`config.mk`:
```
export PLATFORM = asap7
export DESIGN_NAME = bus_activity_monitor
export DESIGN_NICKNAME = d
export VERILOG_FILES = /design/src/rtl/bus_activity_monitor.sv
export SDC_FILE = /design/constraint.sdc
export NUM_CORES = 1
export LEC_CHECK = 0
export BUFFER_PORTS_ARGS = -buffer_cell BUFx2_ASAP7_75t_R
export CORE_MARGIN = 1
export CORE_UTILIZATION = 34
export CORNER = TC
export CTS_CLUSTER_SIZE = 40
export DETAILED_ROUTE_END_ITERATION = 12
export GPL_ROUTABILITY_DRIVEN = 0
export GPL_TIMING_DRIVEN = 0
export PLACE_DENSITY = 0.51
export SETUP_SLACK_MARGIN = 30.0
export SYNTH_ARGS = -nofsm -noshare
export SYNTH_HDL_FRONTEND = slang
export SYNTH_SLANG_ARGS = --single-unit
```
`constraint.sdc`:
```
# times in ps, capacitances in fF
create_clock -name sys_clk -period 340 [get_ports sys_clk]
set_input_delay 51 -clock sys_clk [delete_from_list [all_inputs] [get_ports sys_clk]]
set_output_delay 51 -clock sys_clk [all_outputs]
set_load 5 [all_outputs]
```
`src/rtl/bus_activity_monitor.sv`:
```
// Bus activity monitor: synchronizes raw bus pins, declares a frame active on the
// first transition and ends it after IDLE_COUNT consecutive quiet cycles. Emits
// single-cycle start/end strobes and a saturating count of completed frames.
module bus_activity_monitor #(
    parameter int unsigned          NUM_LINES       = 4,
    parameter int unsigned          SYNC_STAGES     = 2,
    parameter logic [NUM_LINES-1:0] IDLE_LEVELS     = {NUM_LINES{1'b1}},
    parameter int unsigned          IDLE_COUNT      = 1024,
    parameter int unsigned          FRAME_CNT_WIDTH = 16
) (
    input  logic                       sys_clk,
    input  logic                       sys_rst,
    input  logic [NUM_LINES-1:0]       bus_lines,
    output logic                       comm_active,
    output logic                       frame_start,
    output logic                       frame_end,
    output logic [FRAME_CNT_WIDTH-1:0] frame_count
);

    localparam int unsigned     CntW    = $clog2(IDLE_COUNT);
    localparam logic [CntW-1:0] CntLast = CntW'(IDLE_COUNT - 1);

    typedef enum logic [0:0] {
        StIdle,
        StActive
    } state_e;

    // Synchronizer chain; index 0 captures the raw pins, top index is the output.
    logic [SYNC_STAGES-1:0][NUM_LINES-1:0] r_sync;
    logic [NUM_LINES-1:0]                  r_prev;
    state_e                                r_state;
    logic [CntW-1:0]                       r_cnt;
    logic                                  r_frame_start;
    logic                                  r_frame_end;
    logic [FRAME_CNT_WIDTH-1:0]            r_frame_count;

    logic [NUM_LINES-1:0] w_sync_out;
    logic                 w_edge;
    logic                 w_busy;
    logic                 w_quiet;
    state_e               w_state_d;
    logic [CntW-1:0]      w_cnt_d;
    logic                 w_start_d;
    logic                 w_end_d;

    assign w_sync_out = r_sync[SYNC_STAGES-1];
    assign w_edge     = |(w_sync_out ^ r_prev);
    // Busy catches lines parked away from idle, e.g. a chip-select held low.
    assign w_busy     = |(w_sync_out ^ IDLE_LEVELS);
    assign w_quiet    = !w_edge && !w_busy;

    // Shift pins through the synchronizer and remember the previous synced value.
    always_ff @(posedge sys_clk) begin
        if (sys_rst) begin
            r_sync <= {SYNC_STAGES{IDLE_LEVELS}};
            r_prev <= IDLE_LEVELS;
        end else begin
            r_sync <= {r_sync[SYNC_STAGES-2:0], bus_lines};
            r_prev <= w_sync_out;
        end
    end

    // Next-state, idle counter and strobe decode.
    always_comb begin
        w_state_d = r_state;
        w_cnt_d   = r_cnt;
        w_start_d = 1'b0;
        w_end_d   = 1'b0;
        unique case (r_state)
            StIdle: begin
                w_cnt_d = '0;
                if (w_edge) begin
                    w_state_d = StActive;
                    w_start_d = 1'b1;
                end
            end
            StActive: begin
                if (!w_quiet) begin
                    // Activity in the expiry cycle also lands here: frame continues.
                    w_cnt_d = '0;
                end else if (r_cnt == CntLast) begin
                    w_state_d = StIdle;
                    w_end_d   = 1'b1;
                    w_cnt_d   = '0;
                end else begin
                    w_cnt_d = r_cnt + CntW'(1);
                end
            end
            default: begin
                w_state_d = StIdle;
                w_cnt_d   = '0;
            end
        endcase
    end

    // State, counter, strobes and saturating frame count registers.
    always_ff @(posedge sys_clk) begin
        if (sys_rst) begin
            r_state       <= StIdle;
            r_cnt         <= '0;
            r_frame_start <= 1'b0;
            r_frame_end   <= 1'b0;
            r_frame_count <= '0;
        end else begin
            r_state       <= w_state_d;
            r_cnt         <= w_cnt_d;
            r_frame_start <= w_start_d;
            r_frame_end   <= w_end_d;
            if (w_end_d && (r_frame_count != {FRAME_CNT_WIDTH{1'b1}})) begin
                r_frame_count <= r_frame_count + FRAME_CNT_WIDTH'(1);
            end
        end
    end

    assign comm_active = (r_state == StActive);
    assign frame_start = r_frame_start;
    assign frame_end   = r_frame_end;
    assign frame_count = r_frame_count;

endmodule

```
# --- Word-level counts from Yosys, hierarchy flattened ---
# Index checks and enable logic that the tools add are counted.
word_totals:
  reg_bits: 41
  latchBits: 0
  ramBits: 0
  romBits: 0
  in_bits: 6
  output_inout_bits: 19
  mem_count: 0
op_classes:
  add_sub_neg: 2
  mul: 0
  div: 0
  n_lt_le_gt_ge: 0
  eq_ne: 2
  shift: 0
  mux: 10
  bitwise: 3
  n_reduce_logical: 7
op_table:
  columns: ["operator", "count"]
  rows:
  - ["10-bit two-way mux", 2]
  - ["10-bit case mux with 2 select lines", 1]
  - ["16-bit by 1-bit adder with 16-bit output (second input constant)", 1]
  - ["16-bit != test (second input constant)", 1]
  - ["10-bit by 1-bit adder with 10-bit output (second input constant)", 1]
  - ["10-bit == test (second input constant)", 1]
  - ["4-bit OR reduction", 2]
  - ["1-bit two-way mux", 6]
  - ["4-bit NOT", 1]
  - ["4-bit bitwise XOR", 1]
  - ["1-bit logical AND", 2]
  - ["1-bit zero test", 2]
  - ["1-bit case mux with 2 select lines", 1]
  - ["2-bit OR reduction", 1]
  - ["1-bit NOT", 1]

# --- Logic depth before layout (Yosys ltp) ---
# Gate-level depths: netlist of the first run.
depth:
  ltp_word: 7
  mapped_depth: 7
  mapped_depth_nobuf: 5

# --- Worst setup path after synthesis of the first run ---
# OpenSTA, ideal clock, no wires.
synth_path:
  path_type: "register -> register"
  from: "reg r_frame_count[0] (netlist: frame_count[0])"
  to: "reg r_frame_count[15] (netlist: frame_count[15])"
  setup_ps: 21.2
  arrival_ps: 272.8
  t_required_ps: 318.8
  setup_slack_ps: 46.0
  stages_incl_launch_ff: 8
  path_buffers: 2
  synth_period_minus_slack_ps: 294.0
  path_cell_list: "DFFHQNx1 > OR4x1 > BUFx6f > OR3x1 > BUFx6f > OR4x1 > OR3x1 > AOI21x1"
synth_via:
  elab_chain_cells: 2
  word_cells_on_any_way: 3
synth_rtl:
  columns: ["item", "line", "source"]
  rows:
  - ["start, declared", "35", "logic [FRAME_CNT_WIDTH-1:0] r_frame_count;"]
  - ["start signal, assigned", "110", "r_frame_count <= r_frame_count + FRAME_CNT_WIDTH'(1);"]
  - ["parallel branches: the longest is 2 deep, another holds 16-bit by 1-bit adder with 16-bit output", null, null]
# Several ways; the timed one is not identified.
# A chain may end at the register's enable or synchronous reset.

# --- Final worst setup path of the first run ---
layout_path:
  from: "reg r_frame_count[2] (netlist: frame_count[2])"
  to: "reg r_frame_count[15] (netlist: frame_count[15])"
# The elaborated chain is that of the path after synthesis.

==> run_results.csv, run 1 <==
group,metric,value,unit
status,status,"complete, no violations",
timing,report.final.slew_viol_count,0,
global_route,grt_max_degree,14,
routing,vias,1701,
clock_tree,cts_buffer_depth,2,
synthesis,synth_area,26.26,um^2
floorplanning,fp.dieH,10.79,um
worst_setup_path,cp_max_fo,8,
finish,drive_above_1_share,35.81,%
finish,multi_input_area,12.42,um^2
routing,drt_wl_total,420,um
min_path,whs_endpoint,"r_sync[1]",
routing,routed.top_layer,"M5",
place,hpwl,308.8,um
power_and_ir_drop,p_per_area,7420,mW/mm^2
synthesis,syn_nets,199,
synthesis,async_flop_share,0,%
routing,drtAntennaViolNets,0,
min_path,hold_depth,2,
routing,drt-wirelength-per-cell,1.433,um
floorplanning,rows,32,
timing,timing.final.ws_setup,39.21,ps
timing,finalSetupViolCount,0,
global_route,grt-ovfl-total,0,
clock_tree,htreeDepth,2,
clock_tree,clockRootBuffer,"BUFx2",
global_route,grt_pass1_vias,1627,
timing,grt_setup_unrepaired,"false",
clock_tree,clock_latency,56,ps
timing,finalCritPeriodShare,88.47,%
global_route,grt_pass1_wl,707,um
worst_setup_path,ff2ff_path_depth,7,
worst_setup_path,crit_path_end_kind,"flip-flop",
timing,fin_setup_tns,0,ps
synthesis,synthCells,193,
place,pre_cts_slack,33.43,ps
finish,nFillCells,379,
worst_setup_path,rr_endpoint,"frame_count[15]",
finish,diodes,0,
place,portBuffers,24,
timing,tightest_slew,63.99,ps
clock_tree,cts_hold_buf,0,
timing,max_freq,3325,MHz
worst_setup_path,crit_arrival,345,ps
flow_run,maxCapViolCount,0,
timing,maxSlewHeadroom,80.00,%
worst_setup_path,r2r_start,"frame_count[2]",
finish,nets,234,
finish,ff_latch_area,11.97,um^2
finish,final_common_cell,"DFFHQNx1",
routing,m4_wirelength,28,um
synthesis,synthFlopType,"DFFHQNx1",
min_path,hold_path_class,"in2reg",
power_and_ir_drop,leakage,28.06,nW
finish,syn_to_final_growth,17.49,%
floorplanning,io_pins,25,
worst_setup_path,cp-start-kind,"flip-flop",
global_route,grtUsageTotal,4.816,%
synthesis,syn_avg_cell_area,0.1361,um^2
synthesis,ys_ff_latch,41,
power_and_ir_drop,vdd_drop_max,0.002060,V
synthesis,synth_cell_type_count,27,
floorplanning,dieWidth,10.79,um
clock_tree,cts_num_sinks,41,
worst_setup_path,critPathRequiredTime,384,ps
routing,wl_m2,187,um
worst_setup_path,r2r_slack,39,ps
routing,routed_via_density,5.805,
worst_setup_path,crit_start,"frame_count[2]",
floorplanning,core_area,75.58,um^2
routing,m3_wirelength,184,um
floorplanning,initial_core_util,34.74,%
clock_tree,clk_pin_slew,39,ps
timing,finalHoldViolations,0,
finish,final_cell_mix,"40 x DFFHQNx1, 38 x BUFx2, 23 x INVx1, 15 x AND3x1, 14 x NAND2x1",
synthesis,ys_warn_count,1,
clock_tree,cts_tree,"built",
timing,fin_crit,300.8,ps
timing,final.setup_skew,6.260,ps
routing,drt_iter0_drc,48,
clock_tree,cts_buffers,5,
routing,drcViolationCount,0,
min_path,min_from,"bus_lines[1]",
worst_setup_path,crit_type,"reg2reg",
floorplanning,dieArea,116.4,um^2
synthesis,yosysSeqAreaShare,45.53,%
finish,final_core_util,40.82,%
routing,firstDrtPassIters,2,
[how the worst max path moves through the flow]
stage | end | cells past startpoint
3_3_place_gp | frame_count[15] | 7
6_report | frame_count[15] | 7
2_1_floorplan | frame_count[15] | 7
5_1_grt | frame_count[7] | 7
4_1_cts | frame_count[15] | 7
3_5_place_dp | frame_count[15] | 7
[worst max-delay path: stages (launching register included)]
cell,delay [ps]
DFFHQNx1,72
OR4x1,46
BUFx6f,23
OR3x1,30
BUFx6f,22
OR4x1,49
OR3x1,35
AOI21x1,12
[flip-flops by register name, summed over array words and instances, names as in the netlist]
| name | count |
|---|---|
| frame_end | 1 |
| r_sync | 4 |
| comm_active | 1 |
| frame_count | 16 |
| frame_start | 1 |
| r_prev | 4 |
| w_sync_out | 4 |
| r_cnt | 10 |
[per-stage QoR]
stage | power [mW] | instances | area (um^2) | hold WS [ps]
6_report | 0.2289 | 293 | 30.85 | 11.93
5_1_grt | 0.2342 | 293 | 30.85 | 7.019
4_1_cts | 0.2309 | 289 | 30.49 | 9.374
3_5_place_dp | 0.1653 | 281 | 29.87 | 45.98
3_3_place_gp | 0.1653 | 281 | 29.87 | 45.78
2_1_floorplan | 0.1623 | 193 | 26.26 | 45.68
[metal layers]
| layer | GRT usage, % | vias to the layer above |
|---|---|---|
| M1 | - | 724 |
| M2 | 11.09 | 899 |
| M4 | 2.175 | 19 |
| M7 | 0 | - |
| M6 | 0 | 0 |
| M3 | 8.543 | 59 |
| M5 | 1.926 | 0 |
[where the power goes]
part	switching, mW	total [mW]	internal [mW]
clock network	0.0491	0.0702	0.0211
registers	0.00202	0.146	0.144
logic	0.00688	0.0129	0.00598
total	0.0580	0.229	0.171
[area by class of cell]
cell class	count	share of cell area (%)
Sequential cell	41	38.80
Inverter	23	3.261
Clock buffer	6	1.418
Timing Repair Buffer	28	6.805
Multi-Input combinational cell	119	40.26
Tap cell	64	6.049
Buffer	10	2.836
Clock inverter	2	0.5671
[synthesized netlist by cell type, drive strengths merged, types with 3 or more instances]
| cell type | instances | area [um^2] |
|---|---|---|
| NAND2 | 14 | 1.225 |
| BUF | 10 | 0.8748 |
| OR3 | 13 | 1.137 |
| XOR2 | 3 | 0.4811 |
| AND3 | 16 | 1.414 |
| NOR2 | 3 | 0.2624 |
| OA21 | 4 | 0.4082 |
| OAI21 | 10 | 1.166 |
| OA211 | 8 | 0.9331 |
| OR4 | 8 | 0.8311 |
| XNOR2 | 4 | 0.6415 |
| AO21 | 10 | 0.8748 |
| DFFHQN | 41 | 11.96 |
| INV | 23 | 1.006 |
| OR2 | 8 | 0.6998 |
| AOI211 | 3 | 0.5249 |
| AND2 | 5 | 0.4374 |
[cells by family (layout without fill, tap and decap cells)]
family / Yosys count / in the layout / synth area share, %
compound gates: 38 / 38 / 16.60
xor+xnor: 7 / 7 / 4.275
buf+inv: 33 / 69 / 7.163
flops: 41 / 41 / 45.53
simple gates: 74 / 74 / 26.43
[repair_timing]
action / CTS / global route
resized for setup: 0 / 1
setup endpoints to repair: 0 / 2
setup buffers: 0 / 4
(Power assumes the default switching activity.)
==> inputs of run 2 (changes only) <==
--- a/config.mk
+++ b/config.mk
@@ -9,6 +9,8 @@
 export CORE_MARGIN = 1
 export CORE_UTILIZATION = 34
 export CORNER = TC
+export CTS_BUF_LIST = BUFx8_ASAP7_75t_R
+export CTS_CLUSTER_DIAMETER = 30
 export CTS_CLUSTER_SIZE = 40
 export DETAILED_ROUTE_END_ITERATION = 12
 export GPL_ROUTABILITY_DRIVEN = 0
==> run 2 against run 1 <==
  * Clock power up 50%
  * Utilization up 0.39 points
  * Global-route usage about the same
  * Non-clock buffer count down 2
  * First-iteration DRC count down 35%
  * Clock skew down 3.0 ps
  * Critical path type unchanged
  * Largest cell class unchanged
  * Highest routed layer unchanged
==> run_results.csv, run 2 (same netlist as run 1, synthesis figures left out) <==
group,metric,value,unit
timing,finalSetupViolCount,0,
routing,vias,1694,
timing,finalHoldViolations,0,
power_and_ir_drop,swShare,22.76,%
floorplanning,core_area,75.58,um^2
floorplanning,dieArea,116.4,um^2
clock_tree,cts_tree,"built",
floorplanning,rows,32,
worst_setup_path,crit_path_end_kind,"flip-flop",
timing,report.final.slew_viol_count,0,
finish,final_cell_mix,"41 x DFFHQNx1, 32 x BUFx2, 24 x INVx1, 15 x AND3x1, 14 x NAND2x1",
clock_tree,cts_setup_buffers,0,
routing,routed_via_density,5.821,
power_and_ir_drop,vdd_drop_max,0.002288,V
worst_setup_path,crit_arrival,344,ps
power_and_ir_drop,internal-power,205.1,uW
routing,firstDrtPassIters,2,
clock_tree,cts_buffer_depth,2,
global_route,grt_max_degree,14,
status,status,"complete, no violations",
finish,largest_reg_flops,16,
timing,finalCritPeriodShare,88.02,%
worst_setup_path,critPathRequiredTime,385,ps
routing,drtAntennaViolNets,0,
timing,maxSlewHeadroom,80.10,%
timing,fin_crit,299.3,ps
routing,drt_iter0_drc,31,
finish,nets,232,
worst_setup_path,cp-start-kind,"flip-flop",
power_and_ir_drop,leakage,28.39,nW
power_and_ir_drop,power,265.6,uW
timing,max_freq,3341,MHz
floorplanning,fp.dieH,10.79,um
power_and_ir_drop,clkPwrFrac,39.7,%
worst_setup_path,crit_type,"reg2reg",
clock_tree,clock_latency,49,ps
power_and_ir_drop,p_comb_share,4.8,%
clock_tree,clockRootBuffer,"BUFx8",
routing,drt_wl_total,416,um
finish,drive_above_1_share,34.36,%
global_route,grtUsageTotal,4.797,%
clock_tree,cts_buffers,5,
finish,syn_to_final_growth,18.60,%
timing,fin_setup_tns,0,ps
routing,drcViolationCount,0,
power_and_ir_drop,p_per_area,8528,mW/mm^2
floorplanning,initial_core_util,34.74,%
timing,tightest_slew,63.68,ps
finish,final_common_cell,"DFFHQNx1",
finish,diodes,0,
timing,hold_slack,24.82,ps
flow_run,maxCapViolCount,0,
clock_tree,clk_pin_slew,17,ps
power_and_ir_drop,pwr-share-seq,55.5,%
routing,drt-wirelength-per-cell,1.430,um
clock_tree,cts_num_sinks,41,
min_path,hold_path_class,"in2reg",
clock_tree,cts_resized,0,
global_route,grt_pass1_vias,1623,
timing,final.setup_skew,3.220,ps
clock_tree,htreeDepth,2,
place,portBuffers,24,
worst_setup_path,cp_max_fo,8,
place,hpwl,308.8,um
floorplanning,io_pins,25,
timing,grt_setup_unrepaired,"false",
floorplanning,dieWidth,10.79,um
global_route,grt_pass1_wl,706,um
power_and_ir_drop,power_switching,60.46,uW
global_route,grt-ovfl-total,0,
clock_tree,cts_hold_buf,0,
run 2: path summary, 6_finish.rpt:
check                           slack, ps           start              end  cells past startpoint
worst min register to register         46       r_sync[2]    w_sync_out[2]                      1
worst min-delay path                   25    bus_lines[1]        r_sync[1]                      2
worst max register to register         41  frame_count[4]  frame_count[14]                      6
worst max-delay path                   41  frame_count[4]  frame_count[14]                      6
run 2: power by group through the flow:
stage / clock network, mW / logic (mW) / registers (mW)
finish: 0.105 / 0.0129 / 0.147
global route: 0.110 / 0.0136 / 0.147
CTS: 0.107 / 0.0131 / 0.147
detailed placement: 0 / 0.0131 / 0.152
global placement: 0 / 0.0131 / 0.152
floorplan: 0 / 0.0103 / 0.152
run 2: layout make-up:
| cell class | instances | area [um^2] |
|---|---|---|
| Clock buffer | 5 | 0.8748 |
| Timing Repair Buffer | 26 | 1.925 |
| Inverter | 23 | 1.006 |
| Clock inverter | 3 | 0.2187 |
| Sequential cell | 41 | 11.96 |
| Tap cell | 64 | 1.866 |
| Multi-Input combinational cell | 119 | 12.42 |
| Fill cell | 378 | 44.44 |
| Buffer | 10 | 0.8748 |
run 2: routing by layer:
metal,track usage (%),wire length (um),up-vias
M2,11.28,187,890
M5,1.704,18,0
M3,8.461,180,66
M6,0,0,0
M1,-,-,720
M4,2.175,30,18
M7,0,0,-
run 2: through the flow:
step | worst slack [ps] | utilization, % | cell area (um^2) | std cells
global placement | 33.50 | 39.53 | 29.87 | 281
global route | 31.86 | 41.20 | 31.14 | 291
floorplan | 46.02 | - | 26.26 | 193
finish | 40.73 | 41.20 | 31.14 | 291
CTS | 35.09 | 40.97 | 30.97 | 289
detailed placement | 33.43 | 39.53 | 29.87 | 281
run 2: critical path: stages (launching register included):
cell and delay, ps:
DFFHQNx1 72, OR4x2 58, OR3x1 34, BUFx6f 22, OR4x1 49, OR4x1 41, AND3x2 19
==> inputs of run 3 (changes only) <==
==> constraint.sdc (replaced) <==
# times in ps, capacitances in fF
create_clock -name sys_clk -period 314 [get_ports sys_clk]
set_input_delay 47.1 -clock sys_clk [delete_from_list [all_inputs] [get_ports sys_clk]]
set_output_delay 47.1 -clock sys_clk [all_outputs]
set_load 5 [all_outputs]
==> run 3 against run 2 <==
  * Hold slack got worse by 4.2 ps
  * Clock skew decreased by 0.18 ps
  * Cell area increased by 3.3%
  * Register-to-register slack got worse by 5 ps
  * First-iteration DRC count decreased by 6.5%
  * Routed wire length increased by 7.9%
  * Non-clock buffer count increased by 11
  * Flip-flop and latch count unchanged
  * Critical path type unchanged
==> run_results.csv, run 3 (same netlist as run 1, synthesis figures left out) <==
group,metric,value,unit
routing,drcViolationCount,0,
global_route,grt_max_degree,14,
worst_setup_path,critPathRequiredTime,359,ps
finish,diodes,0,
min_path,min_from,"bus_lines[3]",
timing,finalSetupViolCount,0,
timing,grt_setup_unrepaired,"true",
power_and_ir_drop,p_per_area,8994,mW/mm^2
global_route,grt-ovfl-total,0,
timing,max_freq,3588,MHz
routing,firstDrtPassIters,3,
timing,finalCritPeriodShare,88.77,%
status,status,"complete, no violations",
global_route,grt_pass1_vias,1723,
clock_tree,cts_num_sinks,41,
timing,report.final.slew_viol_count,0,
power_and_ir_drop,vdd_drop_max,0.002994,V
worst_setup_path,r2r_slack,35,ps
place,dp.cells,281,
finish,final_core_util,42.55,%
worst_setup_path,critical-path-top-delay-family,"simple AND/OR/NAND/NOR gates",
timing,fin_crit,278.7,ps
worst_setup_path,slowest_stage,"DFFHQNx1",
min_path,hold_path_class,"in2reg",
routing,drtAntennaViolNets,0,
floorplanning,dieWidth,10.79,um
finish,final_common_cell,"DFFHQNx1",
clock_tree,cts_buffers,5,
worst_setup_path,cp_common_cell,"OR4x1",
floorplanning,dieArea,116.4,um^2
place,portBuffers,24,
clock_tree,clock_latency,49,ps
finish,drive_above_1_share,38.24,%
place,hpwl,315.6,um
place,pre_cts_slack,10.65,ps
routing,drt-wirelength-per-cell,1.487,um
clock_tree,htreeDepth,2,
flow_run,maxCapViolCount,0,
timing,maxSlewHeadroom,80.61,%
floorplanning,fp.dieH,10.79,um
worst_setup_path,r2r_start,"frame_count[3]",
worst_setup_path,crit_path_end_kind,"flip-flop",
finish,final_cell_mix,"40 x DFFHQNx1, 30 x BUFx2, 24 x INVx1, 15 x BUFx3",
floorplanning,io_pins,25,
floorplanning,core_area,75.58,um^2
worst_setup_path,crit_arrival,324,ps
timing,fin_setup_tns,0,ps
clock_tree,clk_pin_slew,17,ps
finish,largest_reg_flops,16,
worst_setup_path,crit_chain,"OR4x1 > BUFx6f > OR3x1 > BUFx6f > OR4x1 > OR4x1 > AND3x2",
clock_tree,clockRootBuffer,"BUFx8",
finish,nFillCells,413,
worst_setup_path,crit_type,"reg2reg",
global_route,grtUsageTotal,5.190,%
worst_setup_path,max_stage_delay,56,ps
clock_tree,cts_tree,"built",
clock_tree,cts_buffer_depth,2,
timing,final.setup_skew,3.036,ps
worst_setup_path,cp-start-kind,"flip-flop",
worst_setup_path,ff2ff_path_depth,7,
timing,timing.final.ws_setup,35.27,ps
min_path,whs_endpoint,"r_sync[3]",
power_and_ir_drop,power,289.3,uW
clock_tree,cts_hold_buf,0,
routing,drt_wl_total,449,um
finish,stdcell_count,302,
finish,nets,243,
timing,tightest_slew,62.05,ps
worst_setup_path,worst-path-buf-inv,2,
routing,routed_via_density,5.818,
min_path,hold_depth,2,
global_route,grt_pass1_wl,762,um
worst_setup_path,rr_endpoint,"frame_count[14]",
floorplanning,initial_core_util,34.74,%
routing,drt_iter0_drc,29,
worst_setup_path,cp_max_fo,5,
timing,finalHoldViolations,0,
power_and_ir_drop,leakage,30.91,nW
routing,vias,1757,
floorplanning,rows,32,
finish,syn_to_final_growth,22.49,%
## run 3: cell count changes in the layout (fill, tap and decap cells not counted), sizes merged
cell,change
BUF,+11
## run 3: final cells by class
| type | instances | area [um^2] | area share (%) |
|---|---|---|---|
| well taps | 64 | 1.866 | 5.802 |
| flip-flops and latches | 41 | 11.97 | 37.22 |
| clock inverters | 3 | 0.2187 | 0.6800 |
| multi-input cells | 119 | 12.44 | 38.67 |
| inverters | 23 | 1.006 | 3.128 |
| clock buffers | 5 | 0.8748 | 2.720 |
| plain buffers | 10 | 0.9040 | 2.811 |
| repair buffers | 37 | 2.887 | 8.976 |
## run 3: worst max path at each step
stage                        start         endpoint  slack [ps]  depth (start not counted)
CTS                 frame_count[4]  frame_count[14]          29                          6
finish              frame_count[3]  frame_count[14]          35                          7
global placement    frame_count[0]  frame_count[15]          10                          7
detailed placement  frame_count[0]  frame_count[15]          11                          7
floorplan           frame_count[0]  frame_count[15]          20                          7
global route        frame_count[3]  frame_count[14]          27                          7
## run 3: per-stage QoR
step | hold WS (ps) | instance area, um^2
after floorplan | 45.68 | 26.26
after global placement | 45.77 | 29.87
after detailed placement | 45.99 | 29.87
after CTS | 19.95 | 31.76
after global routing | 19.10 | 32.16
final | 20.67 | 32.16
## run 3: repair_timing
item	CTS	global route
pin swaps	4	2
setup buffers	9	4
resized for setup	0	4
cloned	0	0
setup endpoints to repair	7	10
## run 3: power by group
part / leakage (nW) / internal [mW] / switching [mW] / total (mW)
logic: 20.4 / 0.00675 / 0.00786 / 0.0146
registers: 9.04 / 0.157 / 0.00199 / 0.159
clock network: 1.42 / 0.0582 / 0.0571 / 0.115
total: 30.9 / 0.222 / 0.0669 / 0.289
## run 3: layer usage
metal / share of wire, % / wire [um] / vias to the layer above / track usage (%)
M5: 3.6 / 16 / 0 / 1.926
M3: 45 / 204 / 53 / 9.283
M7: 0 / 0 / - / 0
M2: 45 / 201 / 946 / 12.17
M4: 5.8 / 26 / 16 / 2.175
M6: 0 / 0 / 0 / 0
M1: - / - / 742 / -
